Note: the PDK is modified. The flow below ran on IHP SG13G2 with a modified .lib file, in which the cells' delays, pin capacitances and power were randomly rescaled. The results are therefore not those of the original IHP SG13G2. The other PDK files (.lef, .gds, wire RC) are unchanged.

===== src/rtl/tdc_pkg.sv =====
// Purpose: constants and types shared between the TDC top level and its UART transmit path.
// Contents: word geometry, frame header byte, transmit FSM state type, frame byte selector.
package tdc_pkg;

    localparam int unsigned DIG_OUT     = 24;
    localparam int unsigned COUNTER_DIG = 10;
    localparam int unsigned NUM_DECODE  = 7;
    localparam int unsigned FRAME_BYTES = 4;
    localparam logic [7:0]  SYNC_BYTE   = 8'hA5;

    // One completed TDC measurement as produced by the TDC top level.
    typedef struct packed {
        logic [COUNTER_DIG-1:0] coarse;
        logic [NUM_DECODE-1:0]  dec_start;
        logic [NUM_DECODE-1:0]  dec_stop;
    } tdc_word_t;

    typedef enum logic [1:0] {
        TX_IDLE  = 2'd0,
        TX_START = 2'd1,
        TX_DATA  = 2'd2,
        TX_STOP  = 2'd3
    } tx_state_e;

    // Byte idx of a frame: 0 is the header, 1..3 are the payload MSB byte first.
    function automatic logic [7:0] frame_byte(input tdc_word_t word,
                                              input logic [1:0] idx,
                                              input logic [7:0] sync);
        logic [23:0] flat;
        flat = word;
        case (idx)
            2'd0:    frame_byte = sync;
            2'd1:    frame_byte = flat[23:16];
            2'd2:    frame_byte = flat[15:8];
            default: frame_byte = flat[7:0];
        endcase
    endfunction

endpackage


===== src/rtl/tdc_word_fifo.sv =====
// Purpose: synchronous word FIFO with first-word-fall-through head for the TDC transmit path.
// Ports:
//   clk, rst          clock, asynchronous active-high reset
//   wr_en, wr_data    write request and word; accepted when not full or when popping on the same edge
//   rd_en             pop the head word (only honoured when not empty)
//   rd_data_c         current head word (combinational view of storage)
//   full_c, empty_c   occupancy flags (combinational from the level register)
//   level             registered occupancy, 0..DEPTH
module tdc_word_fifo #(
    parameter int unsigned WIDTH = 24,
    parameter int unsigned DEPTH = 16
) (
    input  logic                     clk,
    input  logic                     rst,
    input  logic                     wr_en,
    input  logic [WIDTH-1:0]         wr_data,
    input  logic                     rd_en,
    output logic [WIDTH-1:0]         rd_data_c,
    output logic                     full_c,
    output logic                     empty_c,
    output logic [$clog2(DEPTH):0]   level
);

    localparam int unsigned AW = $clog2(DEPTH);
    localparam int unsigned LW = AW + 1;

    logic [WIDTH-1:0] mem [DEPTH];
    logic [AW-1:0]    wr_ptr_q, wr_ptr_d;
    logic [AW-1:0]    rd_ptr_q, rd_ptr_d;
    logic [LW-1:0]    level_q, level_d;
    logic             push_c;
    logic             pop_c;

    assign full_c    = (level_q == LW'(DEPTH));
    assign empty_c   = (level_q == '0);
    assign rd_data_c = mem[rd_ptr_q];
    assign level     = level_q;

    // A pop on the same edge frees the slot a full-FIFO write needs.
    assign pop_c  = rd_en && !empty_c;
    assign push_c = wr_en && (!full_c || pop_c);

    // Pointer and occupancy update.
    always_comb begin
        wr_ptr_d = wr_ptr_q;
        rd_ptr_d = rd_ptr_q;
        level_d  = level_q;
        if (push_c) begin
            wr_ptr_d = wr_ptr_q + AW'(1);
        end
        if (pop_c) begin
            rd_ptr_d = rd_ptr_q + AW'(1);
        end
        case ({push_c, pop_c})
            2'b10:   level_d = level_q + LW'(1);
            2'b01:   level_d = level_q - LW'(1);
            default: level_d = level_q;
        endcase
    end

    always_ff @(posedge clk or posedge rst) begin
        if (rst) begin
            wr_ptr_q <= '0;
            rd_ptr_q <= '0;
            level_q  <= '0;
        end else begin
            wr_ptr_q <= wr_ptr_d;
            rd_ptr_q <= rd_ptr_d;
            level_q  <= level_d;
        end
    end

    // Storage needs no reset: occupancy alone decides what is valid.
    always_ff @(posedge clk) begin
        if (push_c) begin
            mem[wr_ptr_q] <= wr_data;
        end
    end

endmodule


===== src/rtl/tdc_uart_tx.sv =====
// Purpose: buffers TDC words and sends each as a 4-byte UART 8N1 frame (header, then word MSB byte first).
// Ports:
//   iClk, iRst   system clock, asynchronous active-high reset
//   iTDC         24-bit TDC word, valid when iValid=1
//   iValid       one-cycle strobe for iTDC
//   oTx          UART line, idles high
//   oBusy        high while a frame is being shifted
//   oOverflow    sticky flag: a word was dropped on a full FIFO
//   oLevel       FIFO occupancy
module tdc_uart_tx #(
    parameter int unsigned DIG_OUT      = tdc_pkg::DIG_OUT,
    parameter int unsigned CLKS_PER_BIT = 868,
    parameter int unsigned FIFO_DEPTH   = 16,
    parameter logic [7:0]  SYNC_BYTE    = tdc_pkg::SYNC_BYTE
) (
    input  logic                          iClk,
    input  logic                          iRst,
    input  logic [DIG_OUT-1:0]            iTDC,
    input  logic                          iValid,
    output logic                          oTx,
    output logic                          oBusy,
    output logic                          oOverflow,
    output logic [$clog2(FIFO_DEPTH):0]   oLevel
);

    import tdc_pkg::*;

    localparam int unsigned CW         = (CLKS_PER_BIT > 1) ? $clog2(CLKS_PER_BIT) : 1;
    localparam logic [CW-1:0] BAUD_LAST = CW'(CLKS_PER_BIT - 1);
    localparam logic [1:0]  LAST_BYTE  = 2'(FRAME_BYTES - 1);

    tx_state_e        state_q, state_d;
    logic [CW-1:0]    cnt_q, cnt_d;
    logic [2:0]       bit_q, bit_d;
    logic [1:0]       byte_idx_q, byte_idx_d;
    logic [7:0]       sh_q, sh_d;
    tdc_word_t        word_q, word_d;
    logic             tx_q, tx_d;
    logic             busy_q, busy_d;
    logic             ovf_q, ovf_d;

    logic [DIG_OUT-1:0] head_c;
    logic               full_c;
    logic               empty_c;
    logic               pop_c;
    logic               baud_wrap_c;

    assign pop_c       = (state_q == TX_IDLE) && !empty_c;
    assign baud_wrap_c = (cnt_q == BAUD_LAST);

    tdc_word_fifo #(
        .WIDTH (DIG_OUT),
        .DEPTH (FIFO_DEPTH)
    ) u_fifo (
        .clk       (iClk),
        .rst       (iRst),
        .wr_en     (iValid),
        .wr_data   (iTDC),
        .rd_en     (pop_c),
        .rd_data_c (head_c),
        .full_c    (full_c),
        .empty_c   (empty_c),
        .level     (oLevel)
    );

    // Frame FSM; tx_d/busy_d describe the line during the state being entered.
    always_comb begin
        state_d    = state_q;
        cnt_d      = cnt_q;
        bit_d      = bit_q;
        byte_idx_d = byte_idx_q;
        sh_d       = sh_q;
        word_d     = word_q;
        tx_d       = tx_q;
        busy_d     = busy_q;
        ovf_d      = ovf_q | (iValid & full_c & ~pop_c);

        if (state_q != TX_IDLE) begin
            cnt_d = baud_wrap_c ? '0 : cnt_q + CW'(1);
        end

        case (state_q)
            TX_IDLE: begin
                tx_d   = 1'b1;
                busy_d = 1'b0;
                if (!empty_c) begin
                    // The word is copied out here so later FIFO writes cannot disturb this frame.
                    word_d     = tdc_word_t'(head_c);
                    byte_idx_d = 2'd0;
                    sh_d       = SYNC_BYTE;
                    cnt_d      = '0;
                    state_d    = TX_START;
                    tx_d       = 1'b0;
                    busy_d     = 1'b1;
                end
            end
            TX_START: begin
                if (baud_wrap_c) begin
                    state_d = TX_DATA;
                    bit_d   = 3'd0;
                    tx_d    = sh_q[0];
                end
            end
            TX_DATA: begin
                if (baud_wrap_c) begin
                    if (bit_q == 3'd7) begin
                        state_d = TX_STOP;
                        tx_d    = 1'b1;
                    end else begin
                        bit_d = bit_q + 3'd1;
                        sh_d  = {1'b0, sh_q[7:1]};
                        tx_d  = sh_q[1];
                    end
                end
            end
            TX_STOP: begin
                if (baud_wrap_c) begin
                    if (byte_idx_q != LAST_BYTE) begin
                        byte_idx_d = byte_idx_q + 2'd1;
                        sh_d       = frame_byte(word_q, byte_idx_q + 2'd1, SYNC_BYTE);
                        state_d    = TX_START;
                        tx_d       = 1'b0;
                    end else begin
                        state_d = TX_IDLE;
                        tx_d    = 1'b1;
                        busy_d  = 1'b0;
                    end
                end
            end
            default: begin
                state_d = TX_IDLE;
                tx_d    = 1'b1;
                busy_d  = 1'b0;
            end
        endcase
    end

    always_ff @(posedge iClk or posedge iRst) begin
        if (iRst) begin
            state_q    <= TX_IDLE;
            cnt_q      <= '0;
            bit_q      <= '0;
            byte_idx_q <= '0;
            sh_q       <= '0;
            word_q     <= '0;
            tx_q       <= 1'b1;
            busy_q     <= 1'b0;
            ovf_q      <= 1'b0;
        end else begin
            state_q    <= state_d;
            cnt_q      <= cnt_d;
            bit_q      <= bit_d;
            byte_idx_q <= byte_idx_d;
            sh_q       <= sh_d;
            word_q     <= word_d;
            tx_q       <= tx_d;
            busy_q     <= busy_d;
            ovf_q      <= ovf_d;
        end
    end

    assign oTx       = tx_q;
    assign oBusy     = busy_q;
    assign oOverflow = ovf_q;

endmodule


===== config.mk =====
export PLATFORM = ihp-sg13g2
export DESIGN_NAME = tdc_uart_tx
export DESIGN_NICKNAME = d
export VERILOG_FILES = /design/src/rtl/tdc_pkg.sv /design/src/rtl/tdc_word_fifo.sv /design/src/rtl/tdc_uart_tx.sv
export SDC_FILE = /design/constraint.sdc
export NUM_CORES = 1
export LEC_CHECK = 0
export BUFFER_PORTS_ARGS = -buffer_cell sg13g2_buf_1
export CAP_MARGIN = 0
export CELL_PAD_IN_SITES_DETAIL_PLACEMENT = 0
export CELL_PAD_IN_SITES_GLOBAL_PLACEMENT = 1
export CORE_UTILIZATION = 40
export CTS_BUF_LIST = sg13g2_buf_8 sg13g2_buf_16
export CTS_CLUSTER_DIAMETER = 50
export DETAILED_ROUTE_END_ITERATION = 12
export LIB_FILES = /design/modified/sg13g2_stdcell_typ_1p20V_25C.lib
export PLACE_DENSITY_LB_ADDON = 0.15
export SYNTH_ARGS = -nofsm -noshare
export SYNTH_HDL_FRONTEND = slang
export SYNTH_SLANG_ARGS = --single-unit

===== constraint.sdc =====
create_clock -name iClk -period 9.2 [get_ports iClk]
set_clock_uncertainty 0.05 [all_clocks]
set_input_delay 2.76 -clock iClk [delete_from_list [all_inputs] [get_ports iClk]]
set_output_delay 2.76 -clock iClk [all_outputs]
set_load 0.02 [all_outputs]

===== ihp-sg13g2_excerpts/config.mk =====
# From ihp-sg13g2/config.mk (excerpt)
# A value set with ?= is a default, which the design's own settings replace.
export DONT_USE_CELLS += \
sg13g2_lgcp_1 \
sg13g2_sighold \
sg13g2_slgcp_1 \
sg13g2_dfrbp_2
export IO_PLACER_V ?= Metal2
export IO_PLACER_H ?= Metal3
export CORE_MARGIN ?= 17.5
export PLACE_DENSITY ?= 0.65
export MIN_ROUTING_LAYER    ?= Metal2
export MAX_ROUTING_LAYER    ?= Metal5

===== ihp-sg13g2_excerpts/tech.lef =====
# From ihp-sg13g2/lef/sg13g2_tech.lef (excerpt)
LAYER Metal1
  TYPE ROUTING ;
  DIRECTION HORIZONTAL ;
  PITCH 0.42 ;
  WIDTH 0.16 ;
END Metal1
LAYER Metal2
  TYPE ROUTING ;
  DIRECTION VERTICAL ;
  PITCH 0.48 ;
  WIDTH 0.20 ;
END Metal2
LAYER Metal3
  TYPE ROUTING ;
  DIRECTION HORIZONTAL ;
  PITCH 0.42 ;
  WIDTH 0.20 ;
END Metal3
LAYER Metal4
  TYPE ROUTING ;
  DIRECTION VERTICAL ;
  PITCH 0.48 ;
  WIDTH 0.20 ;
END Metal4
LAYER Metal5
  TYPE ROUTING ;
  DIRECTION HORIZONTAL ;
  PITCH 0.42 ;
  WIDTH 0.20 ;
END Metal5
# From ihp-sg13g2/lef/sg13g2_stdcell.lef (excerpt)
SITE CoreSite
  CLASS CORE ;
  SIZE 0.48 BY 3.78 ;
END CoreSite

===== ihp-sg13g2_excerpts/setRC.tcl =====
# From ihp-sg13g2/setRC.tcl (excerpt)
# kohm/um and pF/um, for estimates until the routed wires are extracted.
set_layer_rc -layer Metal2 -resistance 2.53519E-03 -capacitance 1.69121E-04
set_layer_rc -layer Metal3 -resistance 1.54329E-03 -capacitance 1.82832E-04
set_layer_rc -layer Metal4 -resistance 6.31424E-04 -capacitance 1.66454E-04
set_layer_rc -layer Metal5 -resistance 6.84051E-04 -capacitance 8.57431E-05
set_wire_rc -signal -resistance 2.07259E-03 -capacitance 1.73072E-04
set_wire_rc -clock -resistance 2.48603E-03 -capacitance 1.44812E-04

===== ihp-sg13g2_excerpts/modified/cells.lib =====
/* Modified .lib (not the original IHP SG13G2 values) */
/* Excerpt of the modified library that the flow read. It holds, for a selection of cell families,
   the type with the most instances after synthesis (run 1). It also covers part of the worst setup
   path after layout (run 1). Some of that path's arcs have their delay table, with only the index
   points near the path's slews and loads. Where several tables fit an arc's edges, the slowest sets
   its delay; tables that set no delay on this path are left out. The other tables are samples, cut
   to their first index points. Everything else is left out. */
/* /design/modified/sg13g2_stdcell_typ_1p20V_25C.lib (modified) */
library (sg13g2_stdcell_typ_1p20V_25C) {
  delay_model : table_lookup;
  capacitive_load_unit (1,pf);
  leakage_power_unit : "1pW";
  time_unit : "1ns";
  voltage_unit : "1V";
  nom_voltage : 1.2;
  power_lut_template (POWER_7x7ds1) {
    variable_1 : input_transition_time;
    variable_2 : total_output_net_capacitance;
  }
  lu_table_template (TIMING_DELAY_7x7ds1) {
    variable_1 : input_net_transition;
    variable_2 : total_output_net_capacitance;
  }
  power_lut_template (passive_POWER_7x1ds1) {
    variable_1 : input_transition_time;
  }
  cell (sg13g2_a21oi_1) {
    area : 9.072;
    cell_leakage_power : 78.9891;
    pin (Y) {
      direction : "output";
      function : "!((A1*A2)+B1)";
      max_capacitance : 0.3;
      timing () {
        related_pin : "A1";
        timing_sense : negative_unate;
        timing_type : combinational;
        cell_rise (TIMING_DELAY_7x7ds1) {
          index_1 ("0.0186, 0.0966");
          index_2 ("0.001, 0.0234");
          values ( \
            "0.045972, 0.175129", \
            "0.0711948, 0.206939" \
          );
        }
      }
    }
    pin (A1) {
      direction : "input";
      capacitance : 0.00437018;
    }
    pin (A2) {
      direction : "input";
      capacitance : 0.00442176;
    }
    pin (B1) {
      direction : "input";
      capacitance : 0.00417352;
    }
  }
  cell (sg13g2_and2_1) {
    area : 9.072;
    cell_leakage_power : 66.0528;
    pin (X) {
      direction : "output";
      function : "(A*B)";
      max_capacitance : 0.3;
      timing () {
        related_pin : "A";
        timing_sense : positive_unate;
        timing_type : combinational;
        cell_rise (TIMING_DELAY_7x7ds1) {
          index_1 ("0.0186, 0.0966");
          index_2 ("0.001, 0.0234");
          values ( \
            "0.0464082, 0.0945574", \
            "0.068941, 0.117772" \
          );
        }
      }
    }
    pin (A) {
      direction : "input";
      capacitance : 0.00261884;
    }
    pin (B) {
      direction : "input";
      capacitance : 0.0026122;
    }
  }
  cell (sg13g2_buf_1) {
    area : 7.2576;
    cell_leakage_power : 68.3965;
    pin (X) {
      direction : "output";
      function : "A";
      max_capacitance : 0.3;
      timing () {
        related_pin : "A";
        timing_sense : positive_unate;
        timing_type : combinational;
        cell_rise (TIMING_DELAY_7x7ds1) {
          index_1 ("0.0186, 0.0966, 0.174, 0.3294, 0.6408, 1.263");
          index_2 ("0.0234, 0.039, 0.0648, 0.108, 0.18");
          values ( \
            "0.130306, 0.179547, 0.260825, 0.396595, 0.622876", \
            "0.168628, 0.217949, 0.2991, 0.435077, 0.661249", \
            "0.19298, 0.242208, 0.323495, 0.459291, 0.685805", \
            "0.229056, 0.27819, 0.359111, 0.494747, 0.721042", \
            "0.281379, 0.330092, 0.41091, 0.546042, 0.772192", \
            "0.356144, 0.404769, 0.484942, 0.620257, 0.845232" \
          );
        }
      }
      internal_power () {
        related_pin : "A";
        rise_power (POWER_7x7ds1) {
          index_1 ("0.0186, 0.0966");
          index_2 ("0.001, 0.0234");
          values ( \
            "0.00908593, 0.00973783", \
            "0.00865445, 0.00918878" \
          );
        }
      }
    }
    pin (A) {
      direction : "input";
      capacitance : 0.00287451;
    }
  }
  cell (sg13g2_dfrbpq_1) {
    area : 48.9888;
    cell_leakage_power : 306.31;
    pin (Q) {
      direction : "output";
      function : "IQ";
      max_capacitance : 0.3;
      timing () {
        related_pin : "CLK";
        timing_sense : non_unate;
        timing_type : rising_edge;
        cell_rise (TIMING_DELAY_7x7ds1) {
          index_1 ("0.0186, 0.0966");
          index_2 ("0.001, 0.0234");
          values ( \
            "0.181322, 0.257005", \
            "0.224904, 0.301254" \
          );
        }
      }
    }
    pin (CLK) {
      direction : "input";
      capacitance : 0.00401604;
      internal_power () {
        rise_power (passive_POWER_7x1ds1) {
          index_1 ("0.0186, 0.0966, 0.174");
          values ( \
            "0.0199947, 0.0192955, 0.0193433" \
          );
        }
      }
    }
    pin (D) {
      direction : "input";
      capacitance : 0.00205845;
    }
    pin (RESET_B) {
      direction : "input";
      capacitance : 0.00737566;
    }
    ff (IQ,IQN) {
      clear : "RESET_B'";
      clocked_on : "CLK";
      next_state : "D";
    }
  }
  cell (sg13g2_inv_1) {
    area : 5.4432;
    cell_leakage_power : 29.6115;
    pin (Y) {
      direction : "output";
      function : "!(A)";
      max_capacitance : 0.3;
      timing () {
        related_pin : "A";
        timing_sense : negative_unate;
        timing_type : combinational;
        cell_rise (TIMING_DELAY_7x7ds1) {
          index_1 ("0.0186, 0.0966");
          index_2 ("0.001, 0.0234, 0.039");
          values ( \
            "0.0257059, 0.106121, 0.160171", \
            "0.0497917, 0.159224, 0.215427" \
          );
        }
      }
    }
    pin (A) {
      direction : "input";
      capacitance : 0.00367034;
    }
  }
  cell (sg13g2_mux2_1) {
    area : 18.144;
    cell_leakage_power : 152.73;
    pin (X) {
      direction : "output";
      function : "(!S*A0)+(S*A1)";
      max_capacitance : 0.3;
      timing () {
        related_pin : "S";
        timing_sense : negative_unate;
        timing_type : combinational;
        when : "(A0 * !A1)";
        cell_fall (TIMING_DELAY_7x7ds1) {
          index_1 ("0.0966, 0.174, 0.3294");
          index_2 ("0.001, 0.0234");
          values ( \
            "0.168552, 0.233237", \
            "0.189401, 0.25397", \
            "0.219306, 0.283968" \
          );
        }
      }
      internal_power () {
        related_pin : "S";
        rise_power (POWER_7x7ds1) {
          index_1 ("0.0186, 0.0966");
          index_2 ("0.001, 0.0234");
          values ( \
            "0.0110737, 0.011538", \
            "0.0109622, 0.011403" \
          );
        }
      }
    }
    pin (A0) {
      direction : "input";
      capacitance : 0.00319763;
    }
    pin (A1) {
      direction : "input";
      capacitance : 0.0033173;
    }
    pin (S) {
      direction : "input";
      capacitance : 0.00580786;
    }
  }
  cell (sg13g2_nand2_1) {
    area : 7.2576;
    cell_leakage_power : 48.7474;
    pin (Y) {
      direction : "output";
      function : "!(A*B)";
      max_capacitance : 0.3;
      timing () {
        related_pin : "B";
        timing_sense : negative_unate;
        timing_type : combinational;
        cell_fall (TIMING_DELAY_7x7ds1) {
          index_1 ("0.0966, 0.174");
          index_2 ("0.001, 0.0234");
          values ( \
            "0.0590975, 0.163409", \
            "0.0732315, 0.194395" \
          );
        }
      }
    }
    pin (A) {
      direction : "input";
      capacitance : 0.00380943;
    }
    pin (B) {
      direction : "input";
      capacitance : 0.00393112;
    }
  }
  cell (sg13g2_nor2_1) {
    area : 7.2576;
    cell_leakage_power : 50.5833;
    pin (Y) {
      direction : "output";
      function : "!(A+B)";
      max_capacitance : 0.3;
    }
    pin (A) {
      direction : "input";
      capacitance : 0.00431777;
    }
    pin (B) {
      direction : "input";
      capacitance : 0.00414507;
    }
  }
  cell (sg13g2_nor3_1) {
    area : 9.072;
    pin (Y) {
      direction : "output";
      function : "!(A+B+C)";
      max_capacitance : 0.3;
      timing () {
        related_pin : "C";
        timing_sense : negative_unate;
        timing_type : combinational;
        cell_rise (TIMING_DELAY_7x7ds1) {
          index_1 ("0.0966, 0.174, 0.3294");
          index_2 ("0.0234, 0.039, 0.0648");
          values ( \
            "0.353797, 0.523863, 0.804325", \
            "0.391402, 0.56108, 0.84182", \
            "0.465572, 0.640719, 0.921642" \
          );
        }
      }
    }
    pin (A) {
      direction : "input";
      capacitance : 0.00427559;
    }
    pin (B) {
      direction : "input";
      capacitance : 0.00429161;
    }
    pin (C) {
      direction : "input";
      capacitance : 0.00411624;
    }
  }
  cell (sg13g2_o21ai_1) {
    area : 9.072;
    cell_leakage_power : 65.8528;
    pin (Y) {
      direction : "output";
      function : "!((A1+A2)*B1)";
      max_capacitance : 0.3;
      timing () {
        related_pin : "A1";
        timing_sense : negative_unate;
        timing_type : combinational;
        cell_rise (TIMING_DELAY_7x7ds1) {
          index_1 ("0.0186, 0.0966");
          index_2 ("0.001, 0.0234, 0.039");
          values ( \
            "0.0828835, 0.277297, 0.41042", \
            "0.118232, 0.31748, 0.450953" \
          );
        }
      }
    }
    pin (A1) {
      direction : "input";
      capacitance : 0.00357384;
    }
    pin (A2) {
      direction : "input";
      capacitance : 0.00354104;
    }
    pin (B1) {
      direction : "input";
      capacitance : 0.00340221;
    }
  }
  cell (sg13g2_or2_1) {
    area : 9.072;
    cell_leakage_power : 106.852;
    pin (X) {
      direction : "output";
      function : "(A+B)";
      max_capacitance : 0.3;
      timing () {
        related_pin : "A";
        timing_sense : positive_unate;
        timing_type : combinational;
        cell_rise (TIMING_DELAY_7x7ds1) {
          index_1 ("0.0186, 0.0966, 0.174");
          index_2 ("0.001, 0.0234, 0.039");
          values ( \
            "0.040584, 0.0880855, 0.119357", \
            "0.0673419, 0.11522, 0.14653", \
            "0.0845978, 0.133102, 0.164382" \
          );
        }
      }
    }
    pin (A) {
      direction : "input";
      capacitance : 0.00274031;
    }
    pin (B) {
      direction : "input";
      capacitance : 0.0025498;
    }
  }
  cell (sg13g2_tiehi) {
    area : 7.2576;
    cell_leakage_power : 27.2911;
    pin (L_HI) {
      direction : "output";
      function : "1";
    }
  }
  cell (sg13g2_xnor2_1) {
    area : 14.5152;
    cell_leakage_power : 146.075;
    pin (Y) {
      direction : "output";
      function : "!(A^B)";
      max_capacitance : 0.3;
      timing () {
        related_pin : "A";
        timing_sense : non_unate;
        timing_type : combinational;
        cell_rise (TIMING_DELAY_7x7ds1) {
          index_1 ("0.0186, 0.0966, 0.174");
          index_2 ("0.001, 0.0234, 0.039");
          values ( \
            "0.0511323, 0.17523, 0.259766", \
            "0.0770215, 0.205468, 0.290346", \
            "0.0931044, 0.231585, 0.317196" \
          );
        }
      }
    }
    pin (A) {
      direction : "input";
      capacitance : 0.00562179;
    }
    pin (B) {
      direction : "input";
      capacitance : 0.00508831;
    }
  }
}

Results with the modified .lib:
After elaboration in Yosys (flattened, before gate mapping) --
Memory sizes are Yosys's and may differ from the RTL's. A register that Yosys moved wholly into a read port is not among the register bits. Index checks and enable logic that the tools add are counted.
Cells by class: add/subtract/negate cells 7, eq/ne operators 19, multiplexer cells 40, bitwise logic cells 5, reduce and logical (&&, ||, !) cells 21
Operators with widths (number):
- $pmux 8 s3 | 2
- $mux 10 | 4
- $mux 8 | 5
- $ne 2x2->1 const B | 9
- $mux 2 | 8
- $mux 1 | 12
- $add 10x1->10 const B | 1
- $eq 10x10->1 const B | 1
- $pmux 5 s2 | 1
- $mux 3 | 3
- $add 4x1->4 const B | 2
- $eq 2x2->1 const B | 4
- $pmux 2 s4 | 1
- $reduce_and 4->1 | 2
- $reduce_bool 2->1 | 4
- $eq 2x1->1 const B | 3
- $pmux 3 s2 | 1
- $reduce_and 3->1 | 2
- $reduce_and 6->1 | 1
- $add 5x1->5 const B | 1
- $eq 5x5->1 const B | 1
- $logic_not 5->1 | 1
- $reduce_and 5->1 | 1
- $sub 5x1->5 const B | 1
- 15 further kinds | 21
Word-level totals: bits in registers 41, bits in writable memories 384, output and inout port bits 8, memories 1
Memory list:
- u_fifo.mem | depth 16, bits a word 24, read ports 1, clocked after Yosys merged registers in 1, write ports 1, RTL line tdc_word_fifo.sv:27 | logic [WIDTH-1:0] mem [DEPTH];

Longest topological paths before layout --
Gate-level depths: netlist (run 1).
depth in word-level cells 8, gate-level depth with buffers 11, depth with buffers taken out 5

Modules after synthesis --
From an unflattened synthesis (run 1), not the netlist that was laid out.
Second synthesis, totals: cell total of the unflattened synthesis 1600, area, all modules 39048.5 µm²
Modules (own cells, without submodules):
- tdc_word_fifo | instances 1, cells each 1333, area each 34378.6 µm², sequential area each 19448.6 µm²
- tdc_uart_tx | instances 1, cells each 267, area each 4669.8 µm², sequential area each 2547.4 µm²

Worst setup path before layout (run 1) --
Ideal clock, no wire load.
path type in2reg, from in iValid, to mem u_fifo.mem[8][10], setup time 137 ps, data arrival time 3659 ps, required time 9013 ps, setup slack 5353 ps, stages on the path 8, path buffers 4, cell sequence buf_2 > nor2b_1 > and2_1 > buf_1 > nand2_1 > buf_2 > buf_4 > mux2_1
Between the ends: longest elaborated chain between the ends 3
RTL lines:
- from (decl) | RTL line tdc_uart_tx.sv:19 | input logic iValid,
- $logic_and 1x1->1 | RTL line tdc_word_fifo.sv:41 | assign push_c = wr_en && (!full_c || pop_c);
- $mux 1 | RTL line tdc_word_fifo.sv:75 | if (push_c) begin
- $mux 1 (not written as such) | RTL line tdc_word_fifo.sv:76 | mem[wr_ptr_q] <= wr_data;
- to (decl) | RTL line tdc_word_fifo.sv:27
Every way passes these cells.

Final worst setup path (run 1) --
from in iValid, to mem u_fifo.mem[15][5]
Same word-level chain as after synthesis.

Use of the excerpt's cells after synthesis (run 1) --
Cells by type:
- dfrbpq_1 | number 449, area of all instances 21996.0 µm²
- mux2_1 | number 415, area of all instances 7529.8 µm²
- buf_1 | number 83, area of all instances 602.4 µm²
- o21ai_1 | number 33, area of all instances 299.4 µm²
- nand2_1 | number 33, area of all instances 239.5 µm²
- a21oi_1 | number 19, area of all instances 172.4 µm²
- inv_1 | number 19, area of all instances 103.4 µm²
- nor2_1 | number 17, area of all instances 123.4 µm²
- and2_1 | number 16, area of all instances 145.2 µm²
- xnor2_1 | number 10, area of all instances 145.2 µm²
- nor3_1 | number 9, area of all instances 81.6 µm²
- or2_1 | number 5, area of all instances 45.4 µm²
- tiehi | number 1, area of all instances 7.3 µm²
- types not in the excerpt (22) | number 280, area of all instances 6783.8 µm²
- all cells | number 1389, area of all instances 38274.5 µm²

Slew, load and delay along the final worst setup path (run 1) --
Loads are pin plus wire capacitance. Wire resistance can move a delay away from a plain table lookup.
Start of the path: path type in2reg, input arrival 2.7600 ns
Arc by arc:
- buf_1 | arc A -> X, edges rise -> rise, wire delay to the input 0.0001 ns, input transition 0.0001 ns, load capacitance 0.0254 pF, cell delay 0.1272 ns, output arrival 2.8872 ns
- nand2_1 | arc B -> Y, edges rise -> fall, wire delay to the input 0.0010 ns, input transition 0.1239 ns, load capacitance 0.0165 pF, cell delay 0.1401 ns, output arrival 3.0284 ns
- nor3_1 | arc C -> Y, edges fall -> rise, wire delay to the input 0.0002 ns, input transition 0.1317 ns, load capacitance 0.0582 pF, cell delay 0.7477 ns, output arrival 3.7763 ns
- buf_1 | arc A -> X, edges rise -> rise, wire delay to the input 0.0004 ns, input transition 0.9150 ns, load capacitance 0.0751 pF, cell delay 0.4748 ns, output arrival 4.2515 ns
- buf_1 | arc A -> X, edges rise -> rise, wire delay to the input 0.0024 ns, input transition 0.3517 ns, load capacitance 0.0570 pF, cell delay 0.3372 ns, output arrival 4.5911 ns
- mux2_1 | arc S -> X, edges rise -> fall, wire delay to the input 0.0017 ns, input transition 0.2679 ns, load capacitance 0.0037 pF, cell delay 0.2153 ns, output arrival 4.8081 ns
End of the path: data arrival time 4.8081 ns, required time 9.4325 ns, setup slack 4.6244 ns

Results with the modified .lib:
==> impl_table.tex, run 1 <==
\begin{tabular}{lr}
\hline
Metric & Value \\
\hline
\multicolumn{2}{l}{\textbf{Status}} \\
\quad Result of the run & complete, but fails checks \\
\quad Violated checks & max-fanout violations \\
\multicolumn{2}{l}{\textbf{Power}} \\
\quad Peak VDD IR & 3.318 mV \\
\quad Power density over cell area & 287.6 nW/µm² \\
\quad Leak & 1668 nW \\
\multicolumn{2}{l}{\textbf{Timing}} \\
\quad Transition at the pin with the smallest max-transition slack & $\sim$0.91 ns \\
\quad Hold violation total from the final report & 0 \\
\quad Final count of pins violating max slew & 0 \\
\quad Final number of setup-violating endpoints & 0 \\
\quad Minimum clock period & 4.576 ns \\
\quad Final clock period utilization by the worst path & about 50\% \\
\quad Post-route worst setup slack & $\sim$4.6 ns \\
\quad Maximum clock frequency & 218.5 MHz \\
\quad RSZ-0062 raised after global routing & no \\
\quad Summed negative setup slack over all endpoints & 0 ns \\
\quad Number of max-fanout violations in the final report & 1 \\
\quad Worst Hold Slack & $\sim$0.27 ns \\
\quad Worst-case headroom to the max-slew limit & 63.51\% \\
\multicolumn{2}{l}{\textbf{Placement}} \\
\quad Post-placement cell count & 1806 \\
\quad Final weighted congestion in routability-driven placement & 0.4476 \\
\quad Setup slack after placement & 4.142 ns \\
\quad \# port buffers & 34 \\
\quad Area after DPL & 40600 µm² \\
\quad Estimated wirelength of the detail-placed design & 48.67 mm \\
\multicolumn{2}{l}{\textbf{Global route}} \\
\quad Antenna violations before repair & 0 \\
\quad Total overflow reported by the global router & 0 \\
\quad Pin count of the biggest net entering global routing & 17 \\
\quad GRT Resource Usage Total & between 7 and 8\% \\
\quad Number of global-route vias before repair & $\sim$13000 \\
\quad Global-route wire length before repair & between 100 and 150 mm \\
\multicolumn{2}{l}{\textbf{Logic synthesis}} \\
\quad Number of synthesized register bits & 449 \\
\quad Area of the mapped netlist & between 30000 and 40000 µm² \\
\quad Seq/Total Area, Yosys & between 50 and 60\% \\
\quad Number of different library cells in the post-synthesis netlist & 35 \\
\quad Yosys Warn Count & 1 \\
\quad Mapped Avg Cell Area & 27.56 µm² \\
\quad Synthesized netlist cell count & 1389 \\
\quad Most used DFF post-synth & dfrbpq\_1 \\
\multicolumn{2}{l}{\textbf{Route}} \\
\quad Number of detailed-routing iterations run before antenna repair & 4 \\
\quad Count of unresolved DRC violations after routing & 0 \\
\quad Average wire per cell in the routed design & 33.81 µm \\
\quad Post-DRT Antenna Nets & 0 \\
\quad Wirelength, routed & between 60 and 70 mm \\
\quad DRC violation total after the first TritonRoute iteration & 423 \\
\quad Drt via density & a little under 6 \\
\quad Total number of vias & 11552 \\
\multicolumn{2}{l}{\textbf{Worst setup path}} \\
\quad Required time of the critical path & 9.43 ns \\
\quad Critical Path Sink Type & register \\
\quad Critical path start-end classification & in -> reg \\
\quad Maximum fanout along the worst path & 8 \\
\quad Critical Path AT & 4.81 ns \\
\quad Crit start category & primary input \\
\multicolumn{2}{l}{\textbf{CTS}} \\
\quad Quantity of hold-fixing buffers added after cts & 0 \\
\quad Number of buffers added for setup after CTS & 0 \\
\quad Sinks on Clock Net & roughly 450 \\
\quad Resized cells post-CTS & 0 \\
\quad \# H-tree levels & 4 \\
\quad Maximum count of clock buffers along a single path & 3 \\
\quad Clk slew on worst S/H paths & 0.03 ns \\
\quad Clock root buffer master & buf\_16 \\
\quad TritonCTS clock tree & done \\
\quad CTS Buf Count & 100 \\
\quad Clock network latency to the later pin of the worst-skew pair & between 0.4 and 0.5 ns \\
\multicolumn{2}{l}{\textbf{Floorplanning}} \\
\quad Horizontal die dimension & 344.3 µm \\
\quad Tap cells & 0 \\
\quad Area of the die & 118600 µm² \\
\quad IO Count & 35 \\
\quad Number of rows created at floorplan & 81 \\
\quad Chip height & 344.3 µm \\
\quad Core box area & 94500 µm² \\
\quad Starting density of the core & between 40\% and 50\% \\
\multicolumn{2}{l}{\textbf{Flow run}} \\
\quad MaxCap Viol Count & 0 \\
\multicolumn{2}{l}{\textbf{Finish}} \\
\quad Fraction of final layout cells with drive strength greater than 1 & 9.027\% \\
\quad Most frequent standard cell in the layout excluding fill and tap cells & dfrbpq\_1 \\
\quad Area delta synth->final & 21.28\% \\
\quad Commonest cells after routing, fill and taps aside & dfrbpq\_1, mux2\_1, tiehi \\
\quad Post-route non-filler standard cell count & 1983 \\
\quad Diodes inserted & 0 \\
\quad Final-layout fill cell count & 5026 \\
\quad Final-stage net count & between 1500 and 2000 \\
\quad Final non-filler cell area & 46420 µm² \\
\multicolumn{2}{l}{\textbf{Worst hold path}} \\
\quad Type of the worst min-delay path & reg -> reg \\
\hline
\end{tabular}
-- flip-flops by register name, summed over array words and instances (netlist names) --
| register | count |
|---|---|
| u_fifo.rd_ptr_q | 4 |
| state_q | 2 |
| oTx | 1 |
| word_q | 24 |
| sh_q | 8 |
| u_fifo.level | 5 |
| bit_q | 3 |
| u_fifo.wr_ptr_q | 4 |
| oOverflow | 1 |
| byte_idx_q | 2 |
| u_fifo.mem | 384 |
| cnt_q | 10 |
| oBusy | 1 |
-- layer usage --
layer,vias to the layer above,GRT usage (%),wire length [µm]
Metal5,-,0,0
Metal4,0,0,264
Metal3,45,13.46,32490
Metal2,5211,16.93,34300
Metal1,6296,-,-
-- report_power, final --
part	internal (W)	switching, W
registers	0.00701	0.000361
clock network	0.00297	0.00101
logic	0.00132	0.000681
-- per-stage QoR --
step	util, %	power, W
floorplan	-	0.009051
global placement	42.96	0.009442
detailed placement	42.96	0.009465
CTS	49.12	0.01343
global route	49.12	0.01370
finish	49.12	0.01335
-- logic make-up (layout without fill, tap and decap cells) --
family / after synthesis / in the layout / synth area share [%]
muxes: 535 / 535 / 31.62
DFF: 449 / 449 / 57.47
buffers and inverters: 189 / 400 / 5.324
and+or+nand+nor: 130 / 130 / 3.167
AOI/OAI and AO/OA: 72 / 72 / 1.910
xor gates and xnor gates: 13 / 13 / 0.4930
other: 1 / 384 / 0.01896
-- cell usage after synthesis, types with 2 or more instances --
library cell    n  area share [%]
nand2_1        33            0.63
and3_1          4            0.13
or2_1           5            0.12
nor2_2          2           0.057
nand3_1        13            0.31
nor3_2          7            0.30
buf_1          83             1.6
buf_4          32             1.2
nor2_1         17            0.32
mux2_1        415              20
nor4_1          3           0.085
xnor2_1        10            0.38
buf_2          30            0.71
dfrbpq_1      449              57
nor4_2          2            0.11
a22oi_1         6            0.17
nor2b_1         5            0.12
a21o_1          5            0.17
a21oi_1        19            0.45
nor3_1          9            0.21
mux4_1        120              12
o21ai_1        33            0.78
and2_1         16            0.38
a221oi_1        9            0.34
xor2_1          3            0.11
buf_8          23             1.4
nand2b_1        5            0.12
inv_1          19            0.27
nand4_1         6            0.17
-- layout make-up --
class	count	area (µm²)	area share, %
repair buffers	203	1473	3.174
flip-flops and latches	449	22000	47.38
clock buffers	116	5262	11.33
inverters	20	110.7	0.2384
multi-input cells	750	14230	30.66
tie cells	384	2787	6.004
clock inverters	61	558.8	1.204
-- final timing paths --
check	endpoint	depth (start not counted)	start	slack, ns
setup / recovery	u_fifo.mem[15][5]	6	iValid	4.62
hold / removal	oOverflow	1	oOverflow	0.27
setup reg to reg	word_q[3]	8	u_fifo.rd_ptr_q[2]	5.87
hold reg to reg	oOverflow	1	oOverflow	0.27
max in group asynchronous	sh_q[5]	5	iRst	5.45
min in group asynchronous	cnt_q[2]	2	iRst	2.68
-- critical path, stage by stage --
cell and delay [ns]:
buf_1 0.13, nand2_1 0.14, nor3_1 0.75, buf_1 0.47, buf_1 0.34, mux2_1 0.22
(Power assumes the default switching activity.)
==> run 2, diff against run 1 <==
Clock period 9.2 ns to 4.6 ns, I/O delays scaled along.
Results with the modified .lib:
==> run 2 against run 1 <==
Effect of this change: the flow still finishes with violations (max-fanout violations); combinational power grew 100%; final cell count is 0.10% lower; wire length up 2.9%; setup slack lost 2.9 ns; critical path type unchanged; largest cell class unchanged; largest power group unchanged.
==> impl_table.tex, run 2 (synthesis results as in run 1) <==
\begin{tabular}{lr}
\hline
Metric & Value \\
\hline
\multicolumn{2}{l}{\textbf{Timing}} \\
\quad RSZ-0062 raised after global routing & no \\
\quad Maximum clock frequency & around 350 MHz \\
\quad Final number of setup-violating endpoints & 0 \\
\quad Number of max-fanout violations in the final report & 1 \\
\quad Worst-case headroom to the max-slew limit & $\sim$74\% \\
\quad Minimum clock period & 2.869 ns \\
\quad Final clock period utilization by the worst path & 62.38\% \\
\quad Transition at the pin with the smallest max-transition slack & about 0.65 ns \\
\quad Summed negative setup slack over all endpoints & 0 ns \\
\quad Hold violation total from the final report & 0 \\
\quad Final count of pins violating max slew & 0 \\
\multicolumn{2}{l}{\textbf{Floorplanning}} \\
\quad Core box area & 94500 µm² \\
\quad Number of rows created at floorplan & 81 \\
\quad Tap cells & 0 \\
\quad Chip height & approximately 340 µm \\
\quad Horizontal die dimension & 344.3 µm \\
\quad Starting density of the core & 40.50\% \\
\quad Area of the die & 118600 µm² \\
\quad IO Count & 35 \\
\multicolumn{2}{l}{\textbf{CTS}} \\
\quad CTS Buf Count & 102 \\
\quad Clock root buffer master & buf\_16 \\
\quad Clk slew on worst S/H paths & 0.03 ns \\
\quad Sinks on Clock Net & 449 \\
\quad \# H-tree levels & 4 \\
\quad Quantity of hold-fixing buffers added after cts & 0 \\
\quad Number of buffers added for setup after CTS & 0 \\
\quad Resized cells post-CTS & 0 \\
\quad Clock network latency to the later pin of the worst-skew pair & between 0.4 and 0.5 ns \\
\quad TritonCTS clock tree & done \\
\quad Maximum count of clock buffers along a single path & 3 \\
\multicolumn{2}{l}{\textbf{Power}} \\
\quad Power density over cell area & 579.8 nW/µm² \\
\quad Peak VDD IR & 10.12 mV \\
\quad Leak & 1666 nW \\
\multicolumn{2}{l}{\textbf{Route}} \\
\quad DR WL Metal4 & 548 µm \\
\quad Detailed-routing wirelength on Metal2 & 35.73 mm \\
\quad Average wire per cell in the routed design & 34.81 µm \\
\quad Wire length on Metal3 & between 30 and 40 mm \\
\quad DRC violation total after the first TritonRoute iteration & 557 \\
\quad Drt via density & 5.966 \\
\quad Post-DRT Antenna Nets & 0 \\
\quad Wirelength, routed & 68.96 mm \\
\quad Total number of vias & 11819 \\
\quad Number of detailed-routing iterations run before antenna repair & 4 \\
\quad Count of unresolved DRC violations after routing & 0 \\
\multicolumn{2}{l}{\textbf{Placement}} \\
\quad Final weighted congestion in routability-driven placement & 0.4516 \\
\quad \# port buffers & 34 \\
\quad Estimated wirelength of the detail-placed design & around 49 mm \\
\multicolumn{2}{l}{\textbf{Status}} \\
\quad Violated checks & max-fanout violations \\
\quad Result of the run & complete, but fails checks \\
\multicolumn{2}{l}{\textbf{Finish}} \\
\quad Largest registers & u\_fifo.mem: 384 flops, word\_q: 24 flops, cnt\_q: 10 flops \\
\quad Area delta synth->final & 21.87\% \\
\quad Largest reg by FF count & u\_fifo.mem \\
\quad Seq. cell area & between 20000 and 25000 µm² \\
\quad Multi-input gate area & 14230 µm² \\
\quad Diodes inserted & 0 \\
\quad Fraction of final layout cells with drive strength greater than 1 & a little under a tenth \\
\quad Number of flip-flops under the largest register name & 384 \\
\quad Final-layout fill cell count & 5029 \\
\quad Commonest cells after routing, fill and taps aside & dfrbpq\_1, mux2\_1, tiehi \\
\quad End-of-flow core utilization & 49.36\% \\
\quad Most frequent standard cell in the layout excluding fill and tap cells & dfrbpq\_1 \\
\quad Final-stage net count & 1937 \\
\multicolumn{2}{l}{\textbf{Worst setup path}} \\
\quad Critical path start-end classification & in -> reg \\
\quad Required time of the critical path & approximately 4.8 ns \\
\quad Critical Path AT & between 3 and 4 ns \\
\quad Critical Path Sink Type & register \\
\quad Crit start category & primary input \\
\quad Maximum fanout along the worst path & 8 \\
\multicolumn{2}{l}{\textbf{Global route}} \\
\quad GRT Resource Usage Total & 7.772\% \\
\quad Pin count of the biggest net entering global routing & 17 \\
\quad Global-route wire length before repair & 103.3 mm \\
\quad Number of global-route vias before repair & 13403 \\
\quad Antenna violations before repair & 0 \\
\quad Total overflow reported by the global router & 0 \\
\multicolumn{2}{l}{\textbf{Flow run}} \\
\quad MaxCap Viol Count & 0 \\
\multicolumn{2}{l}{\textbf{Worst hold path}} \\
\quad Type of the worst min-delay path & reg -> reg \\
\hline
\end{tabular}
==> run 2: cell types whose count changed in the layout (fill, tap and decap cells not counted) <==
cell,previous run,this run
buf_2,0,6
inv_4,34,29
inv_8,1,2
buf_1,203,196
inv_2,17,13
buf_4,0,1
buf_16,116,122
==> run 2: power by group <==
group	internal (W)	total, W	switching, W
combinational	0.00265	0.00404	0.00139
sequential	0.0140	0.0148	0.000730
clock	0.00622	0.00825	0.00203
==> run 2: final cells by class <==
class | instances | area share [%]
multi-input combinational | 750 | 30.51
tie | 384 | 5.975
inverter | 20 | 0.2373
timing repair buffer | 203 | 3.197
clock buffer | 122 | 11.86
sequential | 449 | 47.15
clock inverter | 53 | 1.058
==> run 2: metrics by stage <==
step	power (W)	worst slack, ns	hold WS, ns	instance area [µm²]	cells
3_3_place_gp	0.01890	1.297	0.2680	40620	1806
3_5_place_dp	0.01894	1.293	0.2733	40620	1806
4_1_cts	0.02718	1.764	0.2829	46650	1981
6_report	0.02705	1.731	0.2787	46650	1981
2_1_floorplan	0.01810	0.8511	0.2624	41050	1772
5_1_grt	0.02771	1.669	0.2908	46650	1981
==> run 2: path summary, 6_finish.rpt <==
check / start / to / slack (ns) / cells past startpoint
max in group asynchronous: iRst / word_q[10] / 2.20 / 5
min in group asynchronous: iRst / cnt_q[2] / 1.39 / 2
hold / removal: oOverflow / oOverflow / 0.28 / 1
setup / recovery: iValid / u_fifo.mem[5][23] / 1.73 / 7
hold reg to reg: oOverflow / oOverflow / 0.28 / 1
setup reg to reg: u_fifo.rd_ptr_q[2] / word_q[4] / 2.13 / 6
==> run 2: worst max-delay path, cell delays in order <==
cell,delay (ns)
buf_1,0.13
buf_1,0.25
nand2_1,0.15
nor2_1,0.23
nand2_1,0.43
buf_1,0.34
mux2_1,0.19
==> run 2: per-layer routing <==
metal	vias to the layer above	GRT usage, %	share of wire (%)
Metal5	-	0	0.022
Metal4	4	0	0.79
Metal3	79	13.50	47
Metal2	5442	17.92	52
Metal1	6294	-	-
==> run 3, diff against run 2 <==
Settings changed: ABC_AREA set to 1.
Clock period 4.6 ns to 2.8 ns, I/O delays scaled along.
Results with the modified .lib:
==> run 3 against run 2 <==
Effect of this change: the run still ends with max-fanout violations unresolved; first-iteration DRC count is 60% higher; via count is 50% higher; setup slack worse by 1.2 ns; clock-buffer cell count fell by 4; clock power increased by 60%; critical path depth grew 4; sequential share of layout area shrank 1.3 points; non-clock buffer count increased by 157; largest cell class unchanged.
==> impl_table.tex, run 3 <==
\begin{tabular}{lr}
\hline
Metric & Value \\
\hline
\multicolumn{2}{l}{\textbf{Status}} \\
\quad Result of the run & complete, but fails checks \\
\quad Violated checks & max-fanout violations \\
\multicolumn{2}{l}{\textbf{Power}} \\
\quad Leak & approximately 1600 nW \\
\quad Overall power & 0.04006 W \\
\quad Peak VDD IR & 32.52 mV \\
\quad Power density over cell area & 834.8 nW/µm² \\
\multicolumn{2}{l}{\textbf{CTS}} \\
\quad Clock root buffer master & buf\_16 \\
\quad Clock network latency to the later pin of the worst-skew pair & 0.44 ns \\
\quad Quantity of hold-fixing buffers added after cts & 0 \\
\quad CTS Buf Count & 104 \\
\quad TritonCTS clock tree & done \\
\quad \# H-tree levels & 4 \\
\quad Sinks on Clock Net & 449 \\
\quad Number of buffers added for setup after CTS & 0 \\
\quad Resized cells post-CTS & 0 \\
\quad Maximum count of clock buffers along a single path & 3 \\
\quad Clk slew on worst S/H paths & 0.03 ns \\
\multicolumn{2}{l}{\textbf{Placement}} \\
\quad Area after DPL & 42080 µm² \\
\quad Post-placement cell count & 2888 \\
\quad Final weighted congestion in routability-driven placement & 0.4571 \\
\quad \# port buffers & 34 \\
\quad Estimated wirelength of the detail-placed design & 67.01 mm \\
\multicolumn{2}{l}{\textbf{Logic synthesis}} \\
\quad Seq/Total Area, Yosys & between 50\% and 60\% \\
\quad Most used DFF post-synth & dfrbpq\_1 \\
\quad Number of different library cells in the post-synthesis netlist & 33 \\
\quad Share of the synthesized area in the top cell type & between 50\% and 60\% \\
\quad Area of the mapped netlist & 38690 µm² \\
\quad Synthesized netlist cell count & 2344 \\
\quad Number of synthesized register bits & 449 \\
\quad Library cell with the largest summed area after synthesis & dfrbpq\_1 \\
\quad Top post-synthesis cells by area & dfrbpq\_1, nand2\_1, o21ai\_1, nand2b\_1, nand3\_1 \\
\quad Top-count cell post-synth & nand2\_1 \\
\quad Cell types with the highest counts after synthesis & nand2\_1, o21ai\_1, dfrbpq\_1 \\
\quad Mapped Avg Cell Area & between 15 and 20 µm² \\
\quad Yosys Warn Count & 1 \\
\multicolumn{2}{l}{\textbf{Finish}} \\
\quad Final-stage net count & a little over 3000 \\
\quad Area delta synth->final & 24.03\% \\
\quad Number of flip-flops under the largest register name & 384 \\
\quad End-of-flow core utilization & 50.46\% \\
\quad Largest reg by FF count & u\_fifo.mem \\
\quad Post-route non-filler standard cell count & 3067 \\
\quad Most frequent standard cell in the layout excluding fill and tap cells & nand2\_1 \\
\quad Largest registers & u\_fifo.mem: 384 flops, word\_q: 24 flops, cnt\_q: 10 flops \\
\quad Commonest cells after routing, fill and taps aside & nand2\_1, o21ai\_1, dfrbpq\_1 \\
\quad Final non-filler cell area & 47980 µm² \\
\quad Diodes inserted & 0 \\
\quad Fraction of final layout cells with drive strength greater than 1 & 8.575\% \\
\multicolumn{2}{l}{\textbf{Route}} \\
\quad Total number of vias & about 18000 \\
\quad Wirelength, routed & 89.46 mm \\
\quad Drt via density & 5.794 \\
\quad Count of unresolved DRC violations after routing & 0 \\
\quad Post-DRT Antenna Nets & 0 \\
\quad Average wire per cell in the routed design & around 29 µm \\
\quad DRC violation total after the first TritonRoute iteration & 891 \\
\quad Number of detailed-routing iterations run before antenna repair & 4 \\
\multicolumn{2}{l}{\textbf{Timing}} \\
\quad Summed negative setup slack over all endpoints & 0 ns \\
\quad Final count of pins violating max slew & 0 \\
\quad Hold violation total from the final report & 0 \\
\quad Worst-case headroom to the max-slew limit & 79.55\% \\
\quad Transition at the pin with the smallest max-transition slack & 0.5127 ns \\
\quad Final clock period utilization by the worst path & 81.11\% \\
\quad Minimum clock period & 2.271 ns \\
\quad Maximum clock frequency & 440.3 MHz \\
\quad RSZ-0062 raised after global routing & no \\
\quad Final number of setup-violating endpoints & 0 \\
\quad Number of max-fanout violations in the final report & 1 \\
\multicolumn{2}{l}{\textbf{Worst setup path}} \\
\quad Critical path start-end classification & reg -> reg \\
\quad Maximum fanout along the worst path & 8 \\
\quad Critical-path cell list & inv\_1 > nor2\_1 > buf\_2 > buf\_1 > buf\_1 > buf\_1 > a221oi\_1 > o21ai\_1 > nand3\_1 > and2\_1 > a21oi\_1 \\
\quad Critical Path Sink Type & register \\
\quad Crit start category & register \\
\quad Critical Path AT & 2.51 ns \\
\quad Required time of the critical path & 3.04 ns \\
\quad Cell type of the slowest stage on the worst timing path & buf\_1 \\
\quad Critical Path Max Stage Delay & 0.29 ns \\
\quad Worst path most repeated cell & buf\_1 \\
\multicolumn{2}{l}{\textbf{Floorplanning}} \\
\quad Starting density of the core & 40.69\% \\
\quad Tap cells & 0 \\
\quad Core box area & 95090 µm² \\
\quad Number of rows created at floorplan & 81 \\
\quad Chip height & 346.0 µm \\
\quad Area of the die & between 100000 and 150000 µm² \\
\quad IO Count & 35 \\
\quad Horizontal die dimension & between 300 and 400 µm \\
\multicolumn{2}{l}{\textbf{Global route}} \\
\quad GR Layer Usage Metal3 & 16.05\% \\
\quad Global-route wire length before repair & 134.3 mm \\
\quad Antenna violations before repair & 1 \\
\quad Metal4 capacity usage during global routing & 0.1331\% \\
\quad Pin count of the biggest net entering global routing & 17 \\
\quad Number of global-route vias before repair & between 15000 and 20000 \\
\quad Grt peak-use layer & Metal2 \\
\quad Total overflow reported by the global router & 0 \\
\quad GRT Resource Usage Total & 9.717\% \\
\quad Metal2 track utilization from global routing & around a quarter \\
\multicolumn{2}{l}{\textbf{Worst hold path}} \\
\quad Type of the worst min-delay path & reg -> reg \\
\multicolumn{2}{l}{\textbf{Flow run}} \\
\quad MaxCap Viol Count & 0 \\
\hline
\end{tabular}
-- run 3: power by group --
| part | switching [W] | total, W | internal (W) |
|---|---|---|---|
| logic | 0.00190 | 0.00388 | 0.00199 |
| clock network | 0.00333 | 0.0132 | 0.00991 |
| registers | 0.00105 | 0.0229 | 0.0219 |
| total | 0.00628 | 0.0401 | 0.0338 |
-- run 3: logic make-up (layout without fill, tap and decap cells) --
kind of cell | count (synthesis) | in the layout | share of synthesized area [%]
DFF | 449 | 449 | 56.86
buffers and inverters | 272 | 612 | 6.805
AOI/OAI and AO/OA | 557 | 557 | 13.66
other | 1 | 384 | 0.01876
xor gates and xnor gates | 10 | 10 | 0.3752
and+or+nand+nor | 1055 | 1055 | 22.28
-- run 3: through the flow --
stage	setup slack [ns]	hold WS (ns)
4_1_cts	0.4743	0.2944
6_report	0.5291	0.2911
5_1_grt	0.2769	0.3045
3_5_place_dp	0.2368	0.2849
2_1_floorplan	0.6021	0.2632
3_3_place_gp	0.2536	0.2750
-- run 3: final cells by class --
type	count	area (µm²)
Fill cell	5517	47110
Sequential cell	449	22000
Multi-Input combinational cell	1622	14050
Clock buffer	118	5352
Timing Repair Buffer	360	2836
Tie cell	384	2787
Clock inverter	61	546.1
Inverter	73	413.7
-- run 3: final timing paths --
check,start,endpoint,slack [ns],depth (start not counted)
worst min-delay path,cnt_q[9],cnt_q[9],0.29,2
min in group asynchronous,iRst,cnt_q[5],0.85,2
worst min register to register,cnt_q[9],cnt_q[9],0.29,2
worst max register to register,u_fifo.rd_ptr_q[1],word_q[12],0.53,11
worst max-delay path,u_fifo.rd_ptr_q[1],word_q[12],0.53,11
max in group asynchronous,iRst,word_q[21],1.32,4
-- run 3: critical path: cells and delay by family, from the launching register on --
kind            cells  cell delay [ns]
simple gates        3             0.35
buf+inv             5             1.24
flops               1             0.20
compound gates      3             0.27
-- run 3: routing by layer --
metal | share of wire [%] | wire length, µm
Metal5 | 0.058 | 52
Metal4 | 2.1 | 1864
Metal3 | 46 | 40770
Metal2 | 52 | 46780
